**src/rtl/crubits_bank.sv**
```systemverilog
// crubits_bank: parametrised CRU output-bit bank for the TI-99/4A expansion bus.
// The TI CRU strobe, address and data are synchronised into clk, a write is
// committed on the falling edge of ti_cru_clk, and the addressed bit is updated.
// Bits selected in PULSE_MASK self-clear PULSE_LEN cycles after a write of 1.
// Optional feature macro: CRUBITS_READBACK_EN enables the combinational CRUIN
// read-back path; without it ti_cru_in and cru_in_oe are tied low.
module crubits_bank #(
   parameter int                  NUM_BITS   = 4,
   parameter logic [0:NUM_BITS-1] RESET_VAL  = {NUM_BITS{1'b0}},
   parameter logic [0:NUM_BITS-1] PULSE_MASK = {NUM_BITS{1'b0}},
   parameter int                  PULSE_LEN  = 16
) (
   input  logic                  clk,
   input  logic                  reset,
   input  logic [0:3]            cru_base,
   input  logic                  ti_cru_clk,
   input  logic [0:14]           addr,
   input  logic                  ti_cru_out,
   output logic [0:NUM_BITS-1]   bits,
   output logic                  wr_strobe,
   output logic [6:0]            wr_index,
   output logic                  ti_cru_in,
   output logic                  cru_in_oe
);

   localparam int CW = $clog2(PULSE_LEN + 1);
   localparam logic [CW-1:0] PULSE_LOAD = CW'(PULSE_LEN);

   // Synchronised copies of the asynchronous TI bus signals
   logic          cru_clk_s1, cru_clk_s2, cru_clk_s3;
   logic [0:14]   addr_s1, addr_s2;
   logic          cru_out_s1, cru_out_s2;

   // Write decode
   logic          fall;
   logic [6:0]    idx_s2;
   logic          hit;
   logic [0:NUM_BITS-1] wr_sel;

   // Per-bit pulse down-counters (stay zero for non-pulse bits)
   logic [CW-1:0] cnt [NUM_BITS];

   // Two-flop synchronisers; the strobe chain resets high so reset never looks like a fall
   always_ff @(posedge clk) begin
      if (reset) begin
         cru_clk_s1 <= 1'b1;
         cru_clk_s2 <= 1'b1;
         cru_clk_s3 <= 1'b1;
         addr_s1    <= '0;
         addr_s2    <= '0;
         cru_out_s1 <= 1'b0;
         cru_out_s2 <= 1'b0;
      end else begin
         cru_clk_s1 <= ti_cru_clk;
         cru_clk_s2 <= cru_clk_s1;
         cru_clk_s3 <= cru_clk_s2;
         addr_s1    <= addr;
         addr_s2    <= addr_s1;
         cru_out_s1 <= ti_cru_out;
         cru_out_s2 <= cru_out_s1;
      end
   end

   // addr_s2 and cru_out_s2 are aligned with cru_clk_s2, so they are the values
   // that were stable just before the falling edge
   assign fall   = cru_clk_s3 & ~cru_clk_s2;
   assign idx_s2 = addr_s2[8:14];
   assign hit    = fall
                 && (addr_s2[0:3] == 4'b0001)
                 && (addr_s2[4:7] == cru_base)
                 && (32'(idx_s2) < NUM_BITS);

   // One-hot select of the bit being written this cycle
   always_comb begin
      wr_sel = '0;
      for (int i = 0; i < NUM_BITS; i++) begin
         if (hit && (idx_s2 == 7'(i))) wr_sel[i] = 1'b1;
      end
   end

   // Bit registers and pulse counters; a write in the expiry cycle overrides the expiry
   always_ff @(posedge clk) begin
      if (reset) begin
         bits <= RESET_VAL;
         for (int i = 0; i < NUM_BITS; i++) cnt[i] <= '0;
      end else begin
         for (int i = 0; i < NUM_BITS; i++) begin
            if (wr_sel[i]) begin
               bits[i] <= cru_out_s2;
               if (PULSE_MASK[i]) cnt[i] <= cru_out_s2 ? PULSE_LOAD : '0;
            end else if (PULSE_MASK[i] && (cnt[i] != '0)) begin
               cnt[i] <= cnt[i] - 1'b1;
               if (cnt[i] == CW'(1)) bits[i] <= 1'b0;
            end
         end
      end
   end

   // Write strobe and last-written offset
   always_ff @(posedge clk) begin
      if (reset) begin
         wr_strobe <= 1'b0;
         wr_index  <= '0;
      end else begin
         wr_strobe <= hit;
         if (hit) wr_index <= idx_s2;
      end
   end

`ifdef CRUBITS_READBACK_EN
   // Read-back decodes the raw bus: the TI samples CRUIN inside its own cycle
   logic [6:0] rd_idx;
   logic       rd_hit;
   logic       rd_bit;

   assign rd_idx = addr[8:14];
   assign rd_hit = (addr[0:3] == 4'b0001)
                && (addr[4:7] == cru_base)
                && (32'(rd_idx) < NUM_BITS);

   // Read mux over the bit bank
   always_comb begin
      rd_bit = 1'b0;
      for (int i = 0; i < NUM_BITS; i++) begin
         if (rd_idx == 7'(i)) rd_bit = bits[i];
      end
   end

   assign cru_in_oe = rd_hit;
   assign ti_cru_in = rd_hit & rd_bit;
`else
   assign cru_in_oe = 1'b0;
   assign ti_cru_in = 1'b0;
`endif

endmodule

```
**config.mk**
```make
export PLATFORM = asap7
export DESIGN_NAME = crubits_bank
export DESIGN_NICKNAME = d
export VERILOG_FILES = /design/src/rtl/crubits_bank.sv
export SDC_FILE = /design/constraint.sdc
export NUM_CORES = 1
export LEC_CHECK = 0
export ABC_AREA = 1
export BUFFER_PORTS_ARGS = -buffer_cell BUFx2_ASAP7_75t_R
export CAP_MARGIN = 25
export CORE_ASPECT_RATIO = 0.75
export CORE_MARGIN = 0.75
export CORE_UTILIZATION = 40
export CORNER = TC
export CTS_BUF_LIST = BUFx4_ASAP7_75t_R BUFx8_ASAP7_75t_R BUFx16f_ASAP7_75t_R
export CTS_CLUSTER_DIAMETER = 20
export DETAILED_ROUTE_END_ITERATION = 7
export GPL_TIMING_DRIVEN = 0
export SYNTH_ARGS = -nofsm -noshare
export SYNTH_HDL_FRONTEND = slang
export SYNTH_SLANG_ARGS = --single-unit
```
**constraint.sdc**
```tcl
# times in ps, capacitances in fF
create_clock -name clk -period 200 [get_ports clk]
set_input_delay 30 -clock clk [delete_from_list [all_inputs] [get_ports clk]]
set_output_delay 30 -clock clk [all_outputs]
set_load 2 [all_outputs]
```
==> results.toml, run 1 <==
[yosys]
synth_area_leaders = "DFFHQNx1, NOR2x1, AND2x2, NAND2x1, INVx1"
syn_area_um2 = 25.8
yosys_warnings = 1
yosysTopAreaCellShare = 0.531
ys_types = 19
synth_top_cell_by_area = "DFFHQNx1"
synth.ff_latch_count = 47
synth_comb_area_leader = "simple AND/OR/NAND/NOR gates"
synthXorXnorAreaFrac = 0.0497
seq_area_frac_synth = 0.531
synth_fa_ha_area_frac = 0
synthSimpleGateAreaFrac = 0.301
syn_avg_cell_area_um2 = 0.147
netlist_instances = 175
synth_compound_area_frac = 0.0452

[global_route]
grt_pass1_vias = 1444
grt_start_max_net_pins = 17
grt-ovfl-total = 0
grt_pass1_wl_um = 555
grtUsageTotal = 0.0497

[finish]
diodes = 0
drive_above_1_share = 0.464
num-nets-final = 261
fillers = 330
final_common_cell = "BUFx2"
layout_common_cells = "BUFx2, DFFHQNx1, NOR2x1"
area_growth_pct = 25.5

[timing]
whs_ps = 4.20
finalWorstSetupSlack_ps = -4.65
tns_ps = -21.9
worst_pin_slew_ps = 61.8
finalHoldViolCount = 0
skew_ps = 3.51
setup_viol = 10
slew-limit-headroom = 0.807
finalCritPeriodShare = 1.02
fmax_mhz = 4890
slew_viol_final = 0
min_period_ps = 205
rsz0062_at_grt = "true"

[clock_network]
cts_buffer_depth = 2
cts_made_buffers = 5
cts_root_buffer = "BUFx4"
clkTransAtPathRegs_ps = 29
cts_tree = "done"
clock_latency_ps = 57
numClockSinks = 47
htreeDepth = 2

[run]
drv_cap = 0

[setup_path]
reg2reg_slack_ps = -5
arrival_ps = 252
startpoint_type = "register"
end_kind = "register"
worstReg2RegStart = "addr_s2[1]"
worstPathRequired_ps = 247
reg2reg_depth = 7
criticalPathCategory = "reg2reg"
crit_fanout = 10
reg2reg_to = "wr_index[2]"

[drt]
via_per_inst = 4.72
first_iter_violations = 5
m3WireLength_um = 134
dr_total_vias = 1364
drcViolationCount = 0
detail-route-antenna-nets = 0
drtPass1Iterations = 2
dr_wl_m4_um = 22
wl_per_cell_um = 1.06
wl_um = 307
drt-m2-wl_um = 128

[power_and_ir_drop]
vdd_drop_max_mv = 3.74
power_density_nw_per_um2 = 15100
cellLeakagePower_nw = 27.3

[floorplanning]
start_util = 0.414
die_area_um2 = 91.1
pin_count = 37
core_um2 = 62.3
die_h_um = 8.45
rows = 25
die_w_um = 10.8

[placed_design]
hpwl_um = 235
place.gp.congestion = 0.491
port_buffers = 33

[worst_hold_path]
min_path_type = "in2reg"
hold_depth = 3
min_to = "addr_s2[9]"
hp-start = "reset"

[status]
violations = "negative setup slack"
outcome = "finished with violations"
through the flow:
stage | total power (W) | util | cell area, µm² | setup slack [ps] | cells
floorplan | 0.000334 | - | 25.9 | -1.70 | 176
global placement | 0.000344 | 0.477 | 29.7 | -12.5 | 259
detailed placement | 0.000344 | 0.477 | 29.7 | -13.7 | 259
CTS | 0.000492 | 0.519 | 32.4 | -5.01 | 289
global route | 0.000504 | 0.519 | 32.4 | -14.0 | 289
finish | 0.000488 | 0.519 | 32.4 | -4.65 | 289
critical path: stages, from the launching register on:
cell and delay [ps]:
DFFHQNx1 60, NAND2x2 19, INVx2 8, NAND2x1 15, NOR3x1 19, NAND2x2 19, BUFx12f 22, AND3x2 28
what timing repair did:
item / in CTS / in global routing
hold buffers: 18 / 0
gates resized for setup: 0 / 0
pin swaps: 3 / 2
endpoints found under the setup margin: 9 / 12
setup buffers: 4 / 0
cloned: 0 / 0
endpoints found under the hold margin: 20 / 0
how the worst max path moves through the flow:
stage / from / end / slack (ps)
2_1_floorplan: addr_s2[2] / wr_index[2] / -2
3_3_place_gp: addr_s2[2] / wr_index[2] / -13
3_5_place_dp: addr_s2[2] / wr_index[2] / -14
4_1_cts: addr_s2[1] / wr_index[2] / -5
5_1_grt: addr_s2[1] / wr_index[2] / -14
6_report: addr_s2[1] / wr_index[2] / -5
layer usage:
layer	up-vias	GRT usage	share of wire
M5	0	0.0268	0.068
M2	654	0.101	0.42
M7	-	0	0
M6	0	0	0
M4	25	0.0260	0.072
M1	637	-	-
M3	48	0.0914	0.44
flip-flops by register name, summed over array words and instances, names as in the netlist:
name,count
addr_s1,15
addr_s2,15
bits,4
cru_clk_s1,1
cru_clk_s2,1
cru_clk_s3,1
cru_out_s1,1
cru_out_s2,1
wr_index,7
wr_strobe,1
power by group:
| part | internal (W) | total [W] | switching [W] |
|---|---|---|---|
| Combinational | 0.0000280 | 0.0000504 | 0.0000224 |
| Sequential | 0.000283 | 0.000289 | 0.00000550 |
| Clock | 0.0000539 | 0.000149 | 0.0000951 |
area by class of cell:
| type | instances | area (µm²) | share of cell area |
|---|---|---|---|
| buffer | 8 | 0.773 | 0.0239 |
| clock buffer | 5 | 0.510 | 0.0158 |
| clock inverter | 3 | 0.481 | 0.0149 |
| inverter | 24 | 1.06 | 0.0329 |
| multi-input combinational | 95 | 10.2 | 0.316 |
| sequential | 47 | 13.7 | 0.423 |
| tap | 50 | 1.46 | 0.0450 |
| tie | 2 | 0.0875 | 0.00270 |
| timing repair buffer | 55 | 4.07 | 0.126 |
cell families (layout without fill, tap and decap cells):
kind of cell / count (synthesis) / in the layout
xor gates and xnor gates: 8 / 8
other: 1 / 2
buffers and inverters: 32 / 95
AOI/OAI and AO/OA: 10 / 10
and+or+nand+nor: 77 / 77
DFF: 47 / 47
Yosys cell counts, drive strengths merged:
library cell,number
AND3,5
TIELO,1
NAND3,6
OAI21,4
BUF,8
INV,24
AND2,19
OR2,1
XOR2,4
NAND2,17
NOR3,1
NOR2,28
XNOR2,4
DFFHQN,47
AOI21,6
Power figures use the tool's default switching activity.
==> run 2: changes to the inputs <==
==> constraint.sdc (replaced) <==
# times in ps, capacitances in fF
create_clock -name clk -period 235 [get_ports clk]
set_input_delay 35.25 -clock clk [delete_from_list [all_inputs] [get_ports clk]]
set_output_delay 35.25 -clock clk [all_outputs]
set_load 2 [all_outputs]
==> run 2 against run 1 <==
The flow now finishes without violations. Clock skew is 0.34 ps higher. Register-to-register slack improved by 28 ps. Sequential share of layout area is 0.48 points higher. Largest power group unchanged. Via count is 2.3% lower. Cell area fell by 1.1%. Critical path depth unchanged. Fmax is 3.4% lower. First-iteration DRC count rose to 3.2 times the previous value. Wire length shrank 4.9%. Clock-buffer cell count did not move. Sequential power down 15%. Combinational power shrank 17%.
==> results.toml, run 2 (synthesis results as in run 1) <==
[finish]
reg_top3 = "addr_s1 x15, addr_s2 x15, wr_index x7"
drive_above_1_share = 0.451
layout_common_cells = "BUFx2, DFFHQNx1, NOR2x1"
diodes = 0
final_common_cell = "BUFx2"
area_growth_pct = 24.1
num-nets-final = 257
fin_cells = 285
design_area_um2 = 32.0

[timing]
finalCritPeriodShare = 0.902
whs_ps = 9.54
setup_viol = 0
rsz0062_at_grt = "false"
tns_ps = 0
skew_ps = 3.85
slew_viol_final = 0
fmax_mhz = 4720
slew-limit-headroom = 0.805
worst_pin_slew_ps = 62.5
min_period_ps = 212
finalHoldViolCount = 0

[clock_network]
cts_tree = "done"
cts_made_buffers = 5
numClockSinks = 47
clkTransAtPathRegs_ps = 28
clock_latency_ps = 58
htreeDepth = 2
cts_buffer_depth = 2
cts_root_buffer = "BUFx4"

[global_route]
grt_pass1_wl_um = 516
grtUsageTotal = 0.0471
busiest_layer = "M2"
grtUsagem4 = 0.0270
grt-ovfl-total = 0
use_m2 = 0.0979
grt_start_max_net_pins = 17
grt_pass1_vias = 1386
grt_use_m3 = 0.0849

[setup_path]
worstPathRequired_ps = 282
reg2reg_depth = 7
criticalPathCategory = "reg2reg"
path_depth = 7
crit_fanout = 10
reg2reg_to = "wr_index[4]"
reg2reg_slack_ps = 23
crit_chain = "INVx1 -> NOR2x1 -> NAND2x1 -> NOR3x1 -> NAND2x2 -> BUFx12f -> AND3x2"
crit_path_top_delay_cell = "DFFHQNx1"
startpoint = "addr_s2[2]"
worstReg2RegStart = "addr_s2[2]"
path_buf_inv = 2
cp_top_family = "simple AND/OR/NAND/NOR gates"
arrival_ps = 259
end_kind = "register"
cp_slowest_stage_delay_ps = 59
startpoint_type = "register"
worstSetupEndpoint = "wr_index[4]"

[worst_hold_path]
min_path_type = "in2reg"

[drt]
wl_per_cell_um = 1.02
detail-route-antenna-nets = 0
first_iter_violations = 16
wl_um = 292
via_per_inst = 4.67
dr_total_vias = 1332
drcViolationCount = 0
drtPass1Iterations = 2

[floorplanning]
core_um2 = 62.3
rows = 25
pin_count = 37
start_util = 0.414
die_area_um2 = 91.1
die_h_um = 8.45
die_w_um = 10.8

[power_and_ir_drop]
pwr-share-comb = 0.101
power_density_nw_per_um2 = 12900
p_seq_frac = 0.593
p_clk_frac = 0.306
p_sw_frac = 0.252
p_int_w = 0.000310
vdd_drop_max_mv = 3.01
p_switching_w = 0.000104
cellLeakagePower_nw = 26.6

[status]
outcome = "finished, final reports clean"

[run]
drv_cap = 0

[placed_design]
place_area_um2 = 29.7
port_buffers = 33
hpwl_um = 229
place.gp.congestion = 0.496
place_inst = 259
-- run 2: power by group through the flow --
stage                     clock network [W]  registers (W)  logic (W)
after floorplan                           0       0.000255  0.0000292
after global placement                    0       0.000256  0.0000372
after detailed placement                  0       0.000256  0.0000374
after CTS                          0.000130       0.000246  0.0000424
after global routing               0.000137       0.000246  0.0000445
final                              0.000127       0.000246  0.0000420
-- run 2: per-stage QoR --
stage | util | setup slack [ps] | power [W]
global route | 0.513 | 9.26 | 0.000428
CTS | 0.513 | 21.7 | 0.000418
floorplan | - | 32.4 | 0.000284
detailed placement | 0.476 | 19.3 | 0.000293
global placement | 0.476 | 19.8 | 0.000293
finish | 0.513 | 23.1 | 0.000414
-- run 2: metal layers --
layer	wire [µm]	vias to the layer above	share of wire
M7	0	-	0
M4	24	23	0.082
M1	-	629	-
M5	16	0	0.055
M3	128	53	0.44
M2	123	627	0.42
M6	0	0	0
-- run 2: worst min-delay path, delay by kind of cell --
kind          cells  cell delay, ps
buf+inv           2              31
simple gates      1              18
-- run 2: worst min-delay path by stage --
stage,start,to,slack (ps),depth (start not counted)
6_report,addr[1],addr_s1[1],10,3
5_1_grt,addr[7],addr_s1[7],4,3
4_1_cts,addr[2],addr_s1[2],9,3
3_5_place_dp,cru_clk_s1,cru_clk_s2,46,1
3_3_place_gp,cru_clk_s1,cru_clk_s2,46,1
2_1_floorplan,addr[0],addr_s1[0],42,1
-- run 2: area by class of cell --
type,instances,area [µm²]
Fill cell,308,30.3
Inverter,24,1.05
Buffer,8,0.773
Tap cell,50,1.46
Multi-Input combinational cell,95,10.2
Sequential cell,47,13.7
Clock inverter,3,0.481
Clock buffer,5,0.510
Tie cell,2,0.0875
Timing Repair Buffer,51,3.72
-- run 2: repair_timing --
item	in CTS	in global routing
endpoints found under the hold margin	20	0
setup buffers	0	0
resized for setup	0	0
hold buffers	18	0
==> run 3: changes to the inputs <==
--- a/config.mk
+++ b/config.mk
@@ -6,7 +6,6 @@
 export NUM_CORES = 1
 export LEC_CHECK = 0
 export ABC_AREA = 1
-export BUFFER_PORTS_ARGS = -buffer_cell BUFx2_ASAP7_75t_R
 export CAP_MARGIN = 25
 export CORE_ASPECT_RATIO = 0.75
 export CORE_MARGIN = 0.75
@@ -15,6 +14,7 @@
 export CTS_BUF_LIST = BUFx4_ASAP7_75t_R BUFx8_ASAP7_75t_R BUFx16f_ASAP7_75t_R
 export CTS_CLUSTER_DIAMETER = 20
 export DETAILED_ROUTE_END_ITERATION = 7
+export DONT_BUFFER_PORTS = 1
 export GPL_TIMING_DRIVEN = 0
 export SYNTH_ARGS = -nofsm -noshare
 export SYNTH_HDL_FRONTEND = slang
==> run 3 against run 2 <==
Non-clock buffer count fell by 16. Cell area shrank 3.5%. Clock skew fell by 0.71 ps. Fmax rose by 1.1%. Clock-buffer cell count grew 2. Wire length up 2.7%. Critical path depth unchanged. Power up 6.4%. Highest routed layer unchanged.
==> results.toml, run 3 (synthesis results as in run 1) <==
[setup_path]
end_kind = "register"
worstPathRequired_ps = 281
crit_path_frequent_cell = "NAND2x2"
cp_top_family = "simple AND/OR/NAND/NOR gates"
reg2reg_to = "wr_index[2]"
crit_path_top_delay_cell = "DFFHQNx1"
reg2reg_slack_ps = 25
path_depth = 7
arrival_ps = 256
worstReg2RegStart = "addr_s2[0]"
cp_slowest_stage_delay_ps = 60
criticalPathCategory = "reg2reg"
crit_chain = "NAND2x2 -> INVx1 -> NAND2x1 -> NOR3x1 -> NAND2x2 -> BUFx12f -> AND3x2"
reg2reg_depth = 7
startpoint_type = "register"
crit_fanout = 10
worstSetupEndpoint = "wr_index[2]"
path_buf_inv = 2
startpoint = "addr_s2[0]"

[power_and_ir_drop]
power_density_nw_per_um2 = 14300
total_power_w = 0.000441
cellLeakagePower_nw = 25.4
vdd_drop_max_mv = 3.11

[clock_network]
clkTransAtPathRegs_ps = 27
numClockSinks = 47
cts_tree = "done"
clock_latency_ps = 57
cts_made_buffers = 5
htreeDepth = 2
cts_root_buffer = "BUFx4"
ctsResizeCount = 0
cts_buffer_depth = 2

[drt]
detail-route-antenna-nets = 0
dr_total_vias = 1331
via_per_inst = 4.95
wl_um = 300
wl_per_cell_um = 1.12
drcViolationCount = 0
first_iter_violations = 3
drtPass1Iterations = 2

[global_route]
grt_pass1_vias = 1491
grt-ovfl-total = 0
grt_pass1_wl_um = 544
grt_start_max_net_pins = 16
grtUsageTotal = 0.0484

[placed_design]
dp_slack_ps = 22.7
place_area_um2 = 27.3
hpwl_um = 246
port_buffers = 0
place.gp.congestion = 0.538

[finish]
num-nets-final = 241
design_area_um2 = 30.9
final_core_util = 0.496
reg_top3 = "addr_s1 x15, addr_s2 x15, wr_index x7"
area_growth_pct = 19.8
drive_above_1_share = 0.411
fillers = 305
final_common_cell = "DFFHQNx1"
diodes = 0
layout_common_cells = "DFFHQNx1, BUFx2, NOR2x1"

[floorplanning]
die_area_um2 = 91.1
die_w_um = 10.8
core_um2 = 62.3
rows = 25
die_h_um = 8.45
pin_count = 37
start_util = 0.414

[timing]
skew_ps = 3.13
finalWorstSetupSlack_ps = 25.4
slew-limit-headroom = 0.803
fmax_mhz = 4770
tns_ps = 0
setup_viol = 0
min_period_ps = 210
worst_pin_slew_ps = 63.0
slew_viol_final = 0
finalHoldViolCount = 0
finalCritPeriodShare = 0.892
rsz0062_at_grt = "false"

[status]
outcome = "finished, final reports clean"

[run]
drv_cap = 0

[worst_hold_path]
min_path_type = "in2reg"
-- run 3: changes by cell type in the layout (fill, tap and decap cells not counted) --
cell / delta
BUFx16f: +1
BUFx2: -16
BUFx4: +1
CKINVDCx5p33: -1
INVx2: -1
INVx5: -1
INVx6: +1
-- run 3: routing by layer --
| layer | GRT usage | share of wire | routed length [µm] | vias up |
|---|---|---|---|---|
| M7 | 0 | 0 | 0 | - |
| M6 | 0 | 0 | 0 | 0 |
| M5 | 0.0229 | 0.063 | 19 | 0 |
| M4 | 0.0256 | 0.083 | 25 | 24 |
| M3 | 0.103 | 0.49 | 147 | 50 |
| M2 | 0.0847 | 0.36 | 108 | 660 |
| M1 | - | - | - | 597 |
-- run 3: area by class of cell --
type / instances / area (µm²) / area share
timing repair buffer: 35 / 2.55 / 0.0826
inverter: 24 / 1.05 / 0.0340
sequential: 47 / 13.7 / 0.444
clock buffer: 7 / 0.933 / 0.0302
clock inverter: 1 / 0.117 / 0.00378
multi-input combinational: 95 / 10.2 / 0.331
tie: 2 / 0.0875 / 0.00283
tap: 50 / 1.46 / 0.0472
buffer: 8 / 0.773 / 0.0250
-- run 3: power by group --
| group | internal [W] | switching (W) | total [W] |
|---|---|---|---|
| clock network | 0.0000779 | 0.0000767 | 0.000155 |
| logic | 0.0000224 | 0.0000179 | 0.0000404 |
| registers | 0.000241 | 0.00000483 | 0.000246 |
| total | 0.000341 | 0.0000995 | 0.000441 |
-- run 3: worst min path at each step --
stage | startpoint | end | slack [ps] | depth (start not counted)
finish | addr[0] | addr_s1[0] | 12 | 3
global route | addr[0] | addr_s1[0] | 9 | 3
CTS | addr[10] | addr_s1[10] | 10 | 3
detailed placement | addr[11] | addr_s1[11] | 42 | 1
global placement | addr[8] | addr_s1[8] | 42 | 1
floorplan | addr[0] | addr_s1[0] | 42 | 1
-- run 3: repair_timing --
action | in CTS | in global routing
endpoints found under the hold margin | 20 | 0
hold buffers | 35 | 0
endpoints found under the setup margin | 0 | 0
setup buffers | 0 | 0
-- run 3: stage by stage --
stage | cells | hold slack (ps)
after floorplan | 176 | 42.3
after global placement | 226 | 42.5
after detailed placement | 226 | 42.5
after CTS | 269 | 9.95
after global routing | 269 | 8.69
final | 269 | 11.6
-- run 3: worst reg2reg max path, stage by stage, from the launching register on --
cell and delay [ps]:
DFFHQNx1 60, NAND2x2 19, INVx1 11, NAND2x1 14, NOR3x1 19, NAND2x2 23, BUFx12f 24, AND3x2 29
